File: src/rtl/epbuf_arb_pkg.sv
// Shared EP buffer port widths and the per-requester port bundle used by the arbiter.
package epbuf_arb_pkg;

  localparam int EP_TX_AW = 8;
  localparam int EP_RX_AW = 9;
  localparam int EP_DW    = 16;
  localparam int EP_MW    = 2;

  typedef struct packed {
    logic                req;
    logic [EP_TX_AW-1:0] tx_addr;
    logic [EP_DW-1:0]    tx_data;
    logic [EP_MW-1:0]    tx_wmsk;
    logic                tx_we;
    logic [EP_RX_AW-1:0] rx_addr;
    logic                rx_re;
  } ep_req_t;

endpackage

File: src/rtl/epbuf_arb_rr.sv
// Two-way round-robin pick: a lone requester wins outright, and on contention
// the requester that was not served last wins.
module epbuf_arb_rr (
  input  logic [1:0] req_i,
  input  logic       last_i,
  output logic       vld_o,
  output logic       pick_o
);

  assign vld_o  = |req_i;
  assign pick_o = (&req_i) ? ~last_i : req_i[1];

endmodule

File: src/rtl/epbuf_arb.sv
// Locked-grant round-robin arbiter for the shared EP buffer TX-write / RX-read port.
// Optional burst preemption is built when EPBUF_ARB_BURST_LIMIT_EN is defined.
module epbuf_arb
  import epbuf_arb_pkg::*;
#(
  parameter int MAX_BURST = 16
) (
  input  logic                         clk,
  input  logic                         rst,
  input  logic                         r0_req,
  output logic                         r0_gnt,
  input  logic [EP_TX_AW-1:0]          r0_tx_addr,
  input  logic [EP_DW-1:0]             r0_tx_data,
  input  logic [EP_MW-1:0]             r0_tx_wmsk,
  input  logic                         r0_tx_we,
  input  logic [EP_RX_AW-1:0]          r0_rx_addr,
  input  logic                         r0_rx_re,
  output logic [EP_DW-1:0]             r0_rx_data,
  output logic                         r0_rx_vld,
  input  logic                         r1_req,
  output logic                         r1_gnt,
  input  logic [EP_TX_AW-1:0]          r1_tx_addr,
  input  logic [EP_DW-1:0]             r1_tx_data,
  input  logic [EP_MW-1:0]             r1_tx_wmsk,
  input  logic                         r1_tx_we,
  input  logic [EP_RX_AW-1:0]          r1_rx_addr,
  input  logic                         r1_rx_re,
  output logic [EP_DW-1:0]             r1_rx_data,
  output logic                         r1_rx_vld,
  output logic [EP_TX_AW-1:0]          ep_tx_addr_0,
  output logic [EP_DW-1:0]             ep_tx_data_0,
  output logic [EP_MW-1:0]             ep_tx_wmsk_0,
  output logic                         ep_tx_we_0,
  output logic [EP_RX_AW-1:0]          ep_rx_addr_0,
  output logic                         ep_rx_re_0,
  input  logic [EP_DW-1:0]             ep_rx_data_1,
  output logic [1:0]                   dbg_state_o,
  output logic [$clog2(MAX_BURST)-1:0] dbg_cnt_o
);

  typedef enum logic [1:0] {
    ST_IDLE = 2'd0,
    ST_OWN0 = 2'd1,
    ST_OWN1 = 2'd2
  } state_e;

  localparam int CW = $clog2(MAX_BURST);

  state_e     state_q, state_d;
  logic       last_q, last_d;
  logic [1:0] rx_vld_q, rx_vld_d;
  logic       pick_vld, pick;
  logic       preempt;
  logic       own_gnt;
  ep_req_t    rq0, rq1, own;

  assign rq0 = {r0_req, r0_tx_addr, r0_tx_data, r0_tx_wmsk, r0_tx_we, r0_rx_addr, r0_rx_re};
  assign rq1 = {r1_req, r1_tx_addr, r1_tx_data, r1_tx_wmsk, r1_tx_we, r1_rx_addr, r1_rx_re};

  epbuf_arb_rr u_rr (
    .req_i  ({r1_req, r0_req}),
    .last_i (last_q),
    .vld_o  (pick_vld),
    .pick_o (pick)
  );

`ifdef EPBUF_ARB_BURST_LIMIT_EN
  localparam logic [CW-1:0] CNT_MAX = CW'(MAX_BURST - 1);

  logic [CW-1:0] cnt_q, cnt_d;

  assign preempt   = (cnt_q == CNT_MAX);
  assign dbg_cnt_o = cnt_q;

  // Counter restarts on every state entry so each new owner gets a full burst.
  always_comb begin
    cnt_d = cnt_q;
    if (state_d != state_q) begin
      cnt_d = '0;
    end else if (own_gnt && (cnt_q != CNT_MAX)) begin
      cnt_d = cnt_q + CW'(1);
    end
  end

  always_ff @(posedge clk) begin
    if (rst) begin
      cnt_q <= '0;
    end else begin
      cnt_q <= cnt_d;
    end
  end
`else
  assign preempt   = 1'b0;
  assign dbg_cnt_o = '0;
`endif

  // Handshake: a requester raises req and holds it for its whole transaction; it may
  // only strobe while gnt is high. Dropping req releases the port at the next edge.
  always_comb begin
    state_d = state_q;
    last_d  = last_q;
    case (state_q)
      ST_IDLE: begin
        if (pick_vld) state_d = pick ? ST_OWN1 : ST_OWN0;
      end
      ST_OWN0: begin
        if (r1_req && (!r0_req || preempt)) state_d = ST_OWN1;
        else if (!r0_req)                   state_d = ST_IDLE;
      end
      ST_OWN1: begin
        if (r0_req && (!r1_req || preempt)) state_d = ST_OWN0;
        else if (!r1_req)                   state_d = ST_IDLE;
      end
      default: state_d = ST_IDLE;
    endcase
    if (state_d == ST_OWN0) last_d = 1'b0;
    if (state_d == ST_OWN1) last_d = 1'b1;
  end

  assign own_gnt = (state_q == ST_OWN0) || (state_q == ST_OWN1);
  assign own     = (state_q == ST_OWN1) ? rq1 : rq0;

  always_comb begin
    ep_tx_addr_0 = '0;
    ep_tx_data_0 = '0;
    ep_tx_wmsk_0 = '0;
    ep_tx_we_0   = 1'b0;
    ep_rx_addr_0 = '0;
    ep_rx_re_0   = 1'b0;
    if (own_gnt) begin
      ep_tx_addr_0 = own.tx_addr;
      ep_tx_data_0 = own.tx_data;
      ep_tx_wmsk_0 = own.tx_wmsk;
      ep_tx_we_0   = own.tx_we & own.req & own_gnt;
      ep_rx_addr_0 = own.rx_addr;
      ep_rx_re_0   = own.rx_re & own.req & own_gnt;
    end
  end

  // Read valid follows the issuer, so a read completes even if ownership moves.
  assign rx_vld_d = {(state_q == ST_OWN1) & ep_rx_re_0, (state_q == ST_OWN0) & ep_rx_re_0};

  always_ff @(posedge clk) begin
    if (rst) begin
      state_q  <= ST_IDLE;
      last_q   <= 1'b1;
      rx_vld_q <= '0;
    end else begin
      state_q  <= state_d;
      last_q   <= last_d;
      rx_vld_q <= rx_vld_d;
    end
  end

  assign r0_gnt      = (state_q == ST_OWN0);
  assign r1_gnt      = (state_q == ST_OWN1);
  assign r0_rx_vld   = rx_vld_q[0];
  assign r1_rx_vld   = rx_vld_q[1];
  assign r0_rx_data  = ep_rx_data_1;
  assign r1_rx_data  = ep_rx_data_1;
  assign dbg_state_o = state_q;

endmodule

File: config.mk
export PLATFORM = ihp-sg13g2
export DESIGN_NAME = epbuf_arb
export DESIGN_NICKNAME = d
export VERILOG_FILES = /design/src/rtl/epbuf_arb_pkg.sv /design/src/rtl/epbuf_arb_rr.sv /design/src/rtl/epbuf_arb.sv
export SDC_FILE = /design/constraint.sdc
export NUM_CORES = 1
export LEC_CHECK = 0
export BUFFER_PORTS_ARGS = -buffer_cell sg13g2_buf_2
export CAP_MARGIN = 10
export CORE_MARGIN = 22
export CORE_UTILIZATION = 30
export DETAILED_ROUTE_END_ITERATION = 7
export PLACE_DENSITY = 0.85
export REMOVE_ABC_BUFFERS = 1
export SYNTH_ARGS = -nofsm -noshare
export SYNTH_HDL_FRONTEND = slang
export SYNTH_SLANG_ARGS = --single-unit
File: constraint.sdc
create_clock -name clk -period 1.2 [get_ports clk]
set_clock_uncertainty 0.05 [all_clocks]
set_input_delay 0.24 -clock clk [delete_from_list [all_inputs] [get_ports clk]]
set_output_delay 0.24 -clock clk [all_outputs]
set_load 0.05 [all_outputs]
# Word-level counts from Yosys, hierarchy flattened
# Cells that the tools add are included.
[word_totals] register_bits=5 latch_bits=0 mem_bits_rw=0 mem_bits_ro=0 inputBits=94 output_inout_bits=79 word_cells=38 n_memories=0
[classes] n_addsub=0 n_mul=0 div_mod_pow=0 magnitude_cmp=0 eq_ne=4 shifts=0 n_mux=15 bitwise=7 n_reduce_logical=9
[ops] op="38-bit 2-to-1 mux" count=1
[ops] op="16-bit 2-to-1 mux" count=1
[ops] op="2-bit 2-to-1 mux" count=7
[ops] op="9-bit 2-to-1 mux" count=1
[ops] op="8-bit 2-to-1 mux" count=1
[ops] op="1-bit bitwise AND" count=6
[ops] op="2-bit one-hot mux with 3 select lines" count=1
[ops] op="2-bit by 1-bit equality test with 1-bit output (second input constant)" count=2
[ops] op="2-bit equality test (second input constant)" count=2
[ops] op="2-bit OR reduction" count=2
[ops] op="1-bit 2-to-1 mux" count=3
[ops] op="1-bit logical AND" count=2
[ops] op="1-bit logical NOT" count=2
[ops] op="2-bit logical NOT" count=1
[ops] op="2-bit AND reduction" count=1
[ops] op="1-bit logical OR" count=1
[ops] op="1-bit inverter" count=1

# Depth between registers and ports, before layout
# Gate-level depths: netlist (run 1).
[depth] ltp_word=7 depth_mapped=6 ltp_nobuf=3

# Modules after synthesis
# A second synthesis (run 1) with hierarchy kept.
[unflattened] hier_cells=155 area_unflattened_um2=1604.4
[by_module_without_submodules] module="epbuf_arb" instances=1 cells_each=152 area_each_um2=1580.8
[by_module_without_submodules] module="epbuf_arb_rr" instances=1 cells_each=3 area_each_um2=23.6

# Worst setup path after synthesis (run 1)
# No wires, ideal clock.
[synth_path] kind="flip-flop to output port" startpoint="register state_q[1], in the netlist dbg_state_o[1]" endpoint="output ep_tx_addr_0[0]" t_arrival_ns=1.019 required_ns=0.910 setup_slack_ns=-0.109 path_stages_with_launch=7 cell_sequence="dfrbpq_1 > buf_16 > nor2b_2 > buf_8 > buf_16 > a22oi_1 > inv_1"
[synth_via] elab_chain_len=3
[synth_rtl] item="from (decl)" line_no="epbuf_arb.sv:49" rtl="state_e state_q, state_d;"
[synth_rtl] item="from (signal assigned)" line_no="epbuf_arb.sv:149" rtl="state_q <= state_d;"
[synth_rtl] item="2-bit equality test *"
[synth_rtl] item="via r1_gnt" line_no="epbuf_arb.sv:21" rtl="output logic r1_gnt,"
[synth_rtl] item="38-bit 2-to-1 mux or 1-bit logical OR (tied branches)" line_no="epbuf_arb.sv:121, epbuf_arb.sv:120"
[synth_rtl] item="8-bit 2-to-1 mux *" line_no="epbuf_arb.sv:130" rtl="if (own_gnt) begin"
[synth_rtl] item="to (decl)" line_no="epbuf_arb.sv:30" rtl="output logic [EP_TX_AW-1:0] ep_tx_addr_0,"
# Mark *: on every way through the listed nets, which the timed path passes. The rest lies on a longest branch.

# Worst setup path after layout (run 1)
[layout_path] startpoint="register state_q[0], in the netlist dbg_state_o[0]" endpoint="output ep_tx_data_0[8]"
[layout_via] elab_chain_len=3
[layout_rtl] item="2-bit equality test or 2-bit by 1-bit equality test with 1-bit output (tied branches)" line_no="epbuf_arb.sv:120, epbuf_arb.sv:121"
[layout_rtl] item="38-bit 2-to-1 mux or 1-bit logical OR (tied branches)" line_no="epbuf_arb.sv:121, epbuf_arb.sv:120"
[layout_rtl] item="16-bit 2-to-1 mux *" line_no="epbuf_arb.sv:130"
[layout_rtl] item="to (decl)" line_no="epbuf_arb.sv:31" rtl="output logic [EP_DW-1:0] ep_tx_data_0,"
# Mark *: on every way between the ends. The rest lies on a longest branch, timed or not.

==> results of run 1 <==
sequential cells by signal, indices dropped and copies added (netlist names):
register and cells:
last_q 1, dbg_state_o 2, rx_vld_q 2
per-layer routing:
layer / track usage [%] / vias up
Metal4: 0 / 0
Metal5: 0 / -
Metal3: 10.5 / 38
Metal1: - / 665
Metal2: 17.9 / 618
timing repair:
action / 4_1_cts / 5_1_grt
pin swaps: 1 / 10
setup buffers: 7 / 1
endpoints found under the setup margin: 38 / 37
cloned: 0 / 0
resized for setup: 60 / 42
final timing paths:
check	cells after the start	from	to	slack (ns)
hold / removal	2	rst	rx_vld_q[1]$_SDFF_PP0_	0.19
setup / recovery	6	dbg_state_o[0]$_SDFF_PP0_	ep_tx_data_0[8]	0.02
hold reg to reg	2	last_q$_SDFFE_PP1P_	last_q$_SDFFE_PP1P_	0.36
setup reg to reg	5	dbg_state_o[1]$_SDFF_PP0_	last_q$_SDFFE_PP1P_	0.32
logic make-up (layout without fill, tap and decap cells):
group,Yosys count,in the layout
buffers and inverters,84,185
flip-flops,5,5
AND/OR/NAND/NOR,16,16
AO/OA/AOI/OAI,43,43
other,2,9
synth_stat cells:
cell      instances
dfrbpq_1          5
and2_1            1
inv_1            38
nor3_1            1
nor2b_1           3
a21oi_1           1
buf_8             4
nor2_1            1
buf_16            5
nor4_1            2
tiehi             1
a22oi_1          35
buf_1            36
nand3_1           4
or2_1             2
buf_2             1
a21o_1            2
o21ai_1           5
nor2b_2           2
tielo             1
stage by stage:
step / util, % / std cells / hold slack [ns] / area, um^2
4_1_cts: 53.3 / 257 / 0.186 / 2850
6_report: 59.5 / 258 / 0.193 / 3180
5_1_grt: 59.5 / 258 / 0.188 / 3180
3_5_place_dp: 43.7 / 246 / 0.311 / 2340
2_1_floorplan: - / 111 / 0.248 / 1130
3_3_place_gp: 43.7 / 246 / 0.297 / 2340
final cells by class:
type | instances | area share [%]
Clock buffer | 3 | 1.37
Clock inverter | 1 | 0.171
Tie cell | 9 | 2.05
Sequential cell | 5 | 7.82
Timing Repair Buffer | 143 | 62.6
Inverter | 38 | 6.62
Multi-Input combinational cell | 59 | 19.3
power by group through the flow:
stage | combinational (mW) | clock [mW] | sequential (mW)
floorplan | 0.241 | 0 | 0.247
global placement | 0.437 | 0 | 0.237
detailed placement | 0.441 | 0 | 0.237
CTS | 0.542 | 0.142 | 0.235
global route | 0.655 | 0.155 | 0.236
finish | 0.625 | 0.140 | 0.236
==> results.ini, run 1 <==
[layout]
drive_gt1_share_pct = 56.2
layout_commonest_cell = buf_2
diodes = 0
seqCellArea_um2 = 249
multi_input_area_um2 = 615
nets = 353
fillers = 290
final_cell_mix = buf_2 (87), buf_8 (45), inv_1 (37)
area_delta_synth_final_pct = 90.0

[sta]
fin_setup_tns_ns = 0
layout_setup_ws_ns = 0.0246
worstMarginPinSlew_ns = 0.122
fin_crit_ns = 1.18
setup_viol = 0
slew_headroom_pct = 95.1
period_share_pct = 98.0
hold_violations = 0
slew_violations = 0
max_freq_mhz = 851
drv_fanout = 0
rsz0062_at_grt = yes

[setup_path]
worstPathMaxFanout = 7
path_common_cell = buf_8
critPathLaunchType = register
path_delay_family = buffers and inverters
critPathMaxStageDelay_ns = 0.19
crit_buf_inv = 4
cp_cell_sequence = nor2b_2 > buf_8 > buf_8 > a22oi_1 > inv_1 > buf_8
critical_path_class = register to primary output
crit_slowest_cell = dfrbpq_2
endpoint_kind = primary output
arrival_ns = 0.89
worstPathRequired_ns = 0.91

[detailed_routing]
drt-initial-drc-count = 61
highest_layer = Metal4
drt_pre_antenna_iters = 4
dr_wl_metal4_um = 133
drcViolationCount = 0
wl_metal2_um = 4550
routed-via-count = 1321
ant_nets = 0
drt_wl_total_um = 7860
routed_via_density = 5.12
wl_per_cell_um = 30.5
wl_metal3_um = 3180

[min_path]
worstHoldPathType = input pin to register

[placed_design]
io_buffers = 120
gp_congestion = 0.589
hpwl_um = 6520
dpl_worst_slack_ns = 0.0165

[floorplan]
dieArea_um2 = 14100
rows = 19
initial_core_util_pct = 31.3
boundaryPins = 173
core_um2 = 5340
n_tap_cell = 0
fp.dieH_um = 119
die_x_um = 119

[power]
p_int_mw = 0.637
switching_power_mw = 0.363
p_per_area_nw_per_um2 = 315
pwr-share-clk_pct = 14.0
peakVddDrop_uv = 1950
power_frac_seq_pct = 23.6
finalPower_mw = 1.00
sw_frac_of_total_pct = 36.3
comb_power_share_pct = 62.5
leakage_nw = 180

[synth]
avgSynthCellArea_um2 = 11.2
ys_ff_latch = 5
netlist_top_cells_area = a22oi_1 (23%), buf_1 (16%), dfrbpq_1 (15%), buf_16 (14%), inv_1 (12%)
yosys.area.top_type = a22oi_1
synthCells = 150
synth_mux_area_share_pct = 0
yosysTopAreaCellShare_pct = 22.7
synth_compound_area_share_pct = 27.5
synth_xor_area_share_pct = 0
synth_comb_area_leader = buffers and inverters
synth-seq-area-share_pct = 14.7
ys_types = 20
yosys.area_share.simple_pct = 9.23
ys.warnings.count = 1
syn_area_um2 = 1670

[clock_network]
clock_path_buffers = 2
insertion_delay_ns = 0.16
clockRootBuffer = buf_4
clock-sinks = 5
cts_hold_buffers = 0
h-tree-depth = 1
cts_buffers = 3
clkTransAtPathRegs_ns = 0.03
cts_tree = built

[grt]
grt_pass1_vias = 1259
track_usage_pct = 6.85
grt_pass1_wl_um = 10100
antenna_found_initial = 0
grt_max_degree = 9
overflow = 0

[run]
cap_viol_max_count = 0

[status]
status = finished, final reports clean

Note: power is estimated with default switching activity, not from simulation.
==> run 2: changes to the inputs <==
- CORE_ASPECT_RATIO: unset -> 0.75
==> run 2 against run 1 <==
Effect of this change:
- the flow now finishes with violations (setup timing)
- via count decreased by 0.38%
- count of clock-buffer cells in the layout stayed put
- non-clock buffer count up 5
- largest power group unchanged
- design area rose by 2.9%
- clock power about the same
- critical path depth up 1
- first-iteration DRC count increased by 9.8%
- worst hold slack got worse by 0.0024 ns
- final cell count rose by 1.9%
- sequential share of layout area down 0.22 points
- register-to-register slack got worse by 0.08 ns
==> results.ini, run 2 (same netlist as run 1, synthesis figures left out) <==
[status]
status = finished with violations  ; was finished, final reports clean
violations = setup timing

[layout]
area_delta_synth_final_pct = 95.6  ; was 90.0%
fin_area_um2 = 3270  ; was 3180 um^2
nets = 358  ; was 353
final_cell_mix = buf_2 (85), buf_8 (47), inv_1 (37)  ; was buf_2 (87), buf_8 (45), inv_1 (37)
fin_cells = 263  ; was 258
diodes = 0  ; unchanged
fin_util_pct = 63.0  ; was 59.5%
drive_gt1_share_pct = 55.1  ; was 56.2%
layout_commonest_cell = buf_2  ; unchanged

[sta]
slew_headroom_pct = 95.1  ; about the same
slew_violations = 0  ; unchanged
hold_violations = 0  ; unchanged
drv_fanout = 0  ; unchanged
worstMarginPinSlew_ns = 0.123  ; was 0.122 ns
max_freq_mhz = 794  ; was 851 MHz
fin_setup_tns_ns = -0.799  ; was 0 ns
rsz0062_at_grt = yes  ; unchanged
period_share_pct = 105  ; was 98.0%
fin_crit_ns = 1.26  ; was 1.18 ns
layout_setup_ws_ns = -0.0598  ; was 0.0246 ns
setup_viol = 30  ; was 0

[clock_network]
insertion_delay_ns = 0.16  ; about the same
h-tree-depth = 1  ; unchanged
clockRootBuffer = buf_4  ; unchanged
clock-sinks = 5  ; unchanged
cts_tree = built  ; unchanged
clock_path_buffers = 2  ; unchanged
cts_buffers = 3  ; unchanged
clkTransAtPathRegs_ns = 0.03  ; about the same

[placed_design]
hpwl_um = 6420  ; was 6520 um
gp_congestion = 0.616  ; was 0.589
place_area_um2 = 2440  ; was 2340 um^2
dp.cells = 248  ; was 246
io_buffers = 120  ; unchanged

[power]
peakVddDrop_uv = 1900  ; was 1950 uV
p_per_area_nw_per_um2 = 312  ; was 315 nW/um^2
finalPower_mw = 1.02  ; was 1.00 mW
leakage_nw = 168  ; was 180 nW

[grt]
grt_pass1_wl_um = 10600  ; was 10,100 um
grt_max_degree = 9  ; unchanged
overflow = 0  ; unchanged
grt_pass1_vias = 1301  ; was 1,259
antenna_found_initial = 0  ; unchanged
track_usage_pct = 6.98  ; was 6.85%

[setup_path]
critPathLaunchType = register  ; unchanged
arrival_ns = 0.97  ; was 0.89 ns
cp_cell_sequence = buf_8 > nor2b_2 > buf_8 > buf_8 > a22oi_1 > inv_1 > buf_8  ; was nor2b_2 > buf_8 > buf_8 > a22oi_1 > inv_1 > buf_8
endpoint_kind = primary output  ; unchanged
worstPathMaxFanout = 8  ; was 7
critPathMaxStageDelay_ns = 0.19  ; about the same
critical_path_class = register to primary output  ; unchanged
crit_slowest_cell = dfrbpq_2  ; unchanged
path_common_cell = buf_8  ; unchanged
worstPathRequired_ns = 0.91  ; about the same

[floorplan]
initial_core_util_pct = 32.2  ; was 31.3%
rows = 16  ; was 19
dieArea_um2 = 14200  ; was 14,100 um^2
fp.dieH_um = 109  ; was 119 um
core_um2 = 5200  ; was 5340 um^2
n_tap_cell = 0  ; unchanged
die_x_um = 130  ; was 119 um
boundaryPins = 173  ; unchanged

[run]
cap_viol_max_count = 0  ; unchanged

[detailed_routing]
wl_metal2_um = 4590  ; was 4550 um
drt-initial-drc-count = 67  ; was 61
routed_via_density = 5.00  ; was 5.12
drcViolationCount = 0  ; unchanged
drt_pre_antenna_iters = 3  ; was 4
drt_wl_total_um = 7970  ; was 7860 um
wl_metal3_um = 3350  ; was 3180 um
routed-via-count = 1316  ; was 1,321
wl_per_cell_um = 30.3  ; was 30.5 um
ant_nets = 0  ; unchanged
dr_wl_metal4_um = 37  ; was 133 um

[min_path]
worstHoldPathType = input pin to register  ; unchanged

run 2: area by class of cell:
class	count	area, um^2
clock buffers	3	43.5
fillers	259	1930
repair buffers	148	2080
clock inverters	1	5.44
flip-flops and latches	5	249
inverters	38	210
multi-input cells	59	619
tie cells	9	65.3
run 2: final timing paths:
| path | slack [ns] | cells after the start | end | startpoint |
|---|---|---|---|---|
| setup / recovery | -0.06 | 7 | ep_rx_addr_0[2] | dbg_state_o[0]$_SDFF_PP0_ |
| hold / removal | 0.19 | 2 | dbg_state_o[0]$_SDFF_PP0_ | rst |
| setup reg to reg | 0.24 | 5 | last_q$_SDFFE_PP1P_ | dbg_state_o[0]$_SDFF_PP0_ |
| hold reg to reg | 0.36 | 2 | last_q$_SDFFE_PP1P_ | last_q$_SDFFE_PP1P_ |
run 2: power breakdown:
part	internal, mW	switching (mW)
Combinational	0.324	0.319
Sequential	0.232	0.00355
Clock	0.0935	0.0469
run 2: critical path: cells and delay by family (launching register included):
| family | cells | cell delay [ns] |
|---|---|---|
| buffers and inverters | 5 | 0.45 |
| and+or+nand+nor | 1 | 0.09 |
| AOI/OAI and AO/OA | 1 | 0.08 |
| DFF | 1 | 0.19 |
run 2: metal layers:
metal	vias up	share of wire, %	GRT usage [%]
Metal1	673	-	-
Metal2	625	58	17.8
Metal3	18	42	11.0
Metal4	0	0.46	0
Metal5	-	0	0
run 2: repair_timing:
item,4_1_cts,5_1_grt
setup buffers,2,9
resized for setup,77,14
endpoints found under the setup margin,28,36
hold buffers,0,0
hold endpoints to repair,0,0
pin swaps,12,10
run 2: through the flow:
stage	hold WS [ns]	setup WS [ns]
2_1_floorplan	0.248	-0.544
3_3_place_gp	0.333	0.110
3_5_place_dp	0.351	0.0976
4_1_cts	0.190	-0.0317
5_1_grt	0.205	-0.115
6_report	0.190	-0.0598
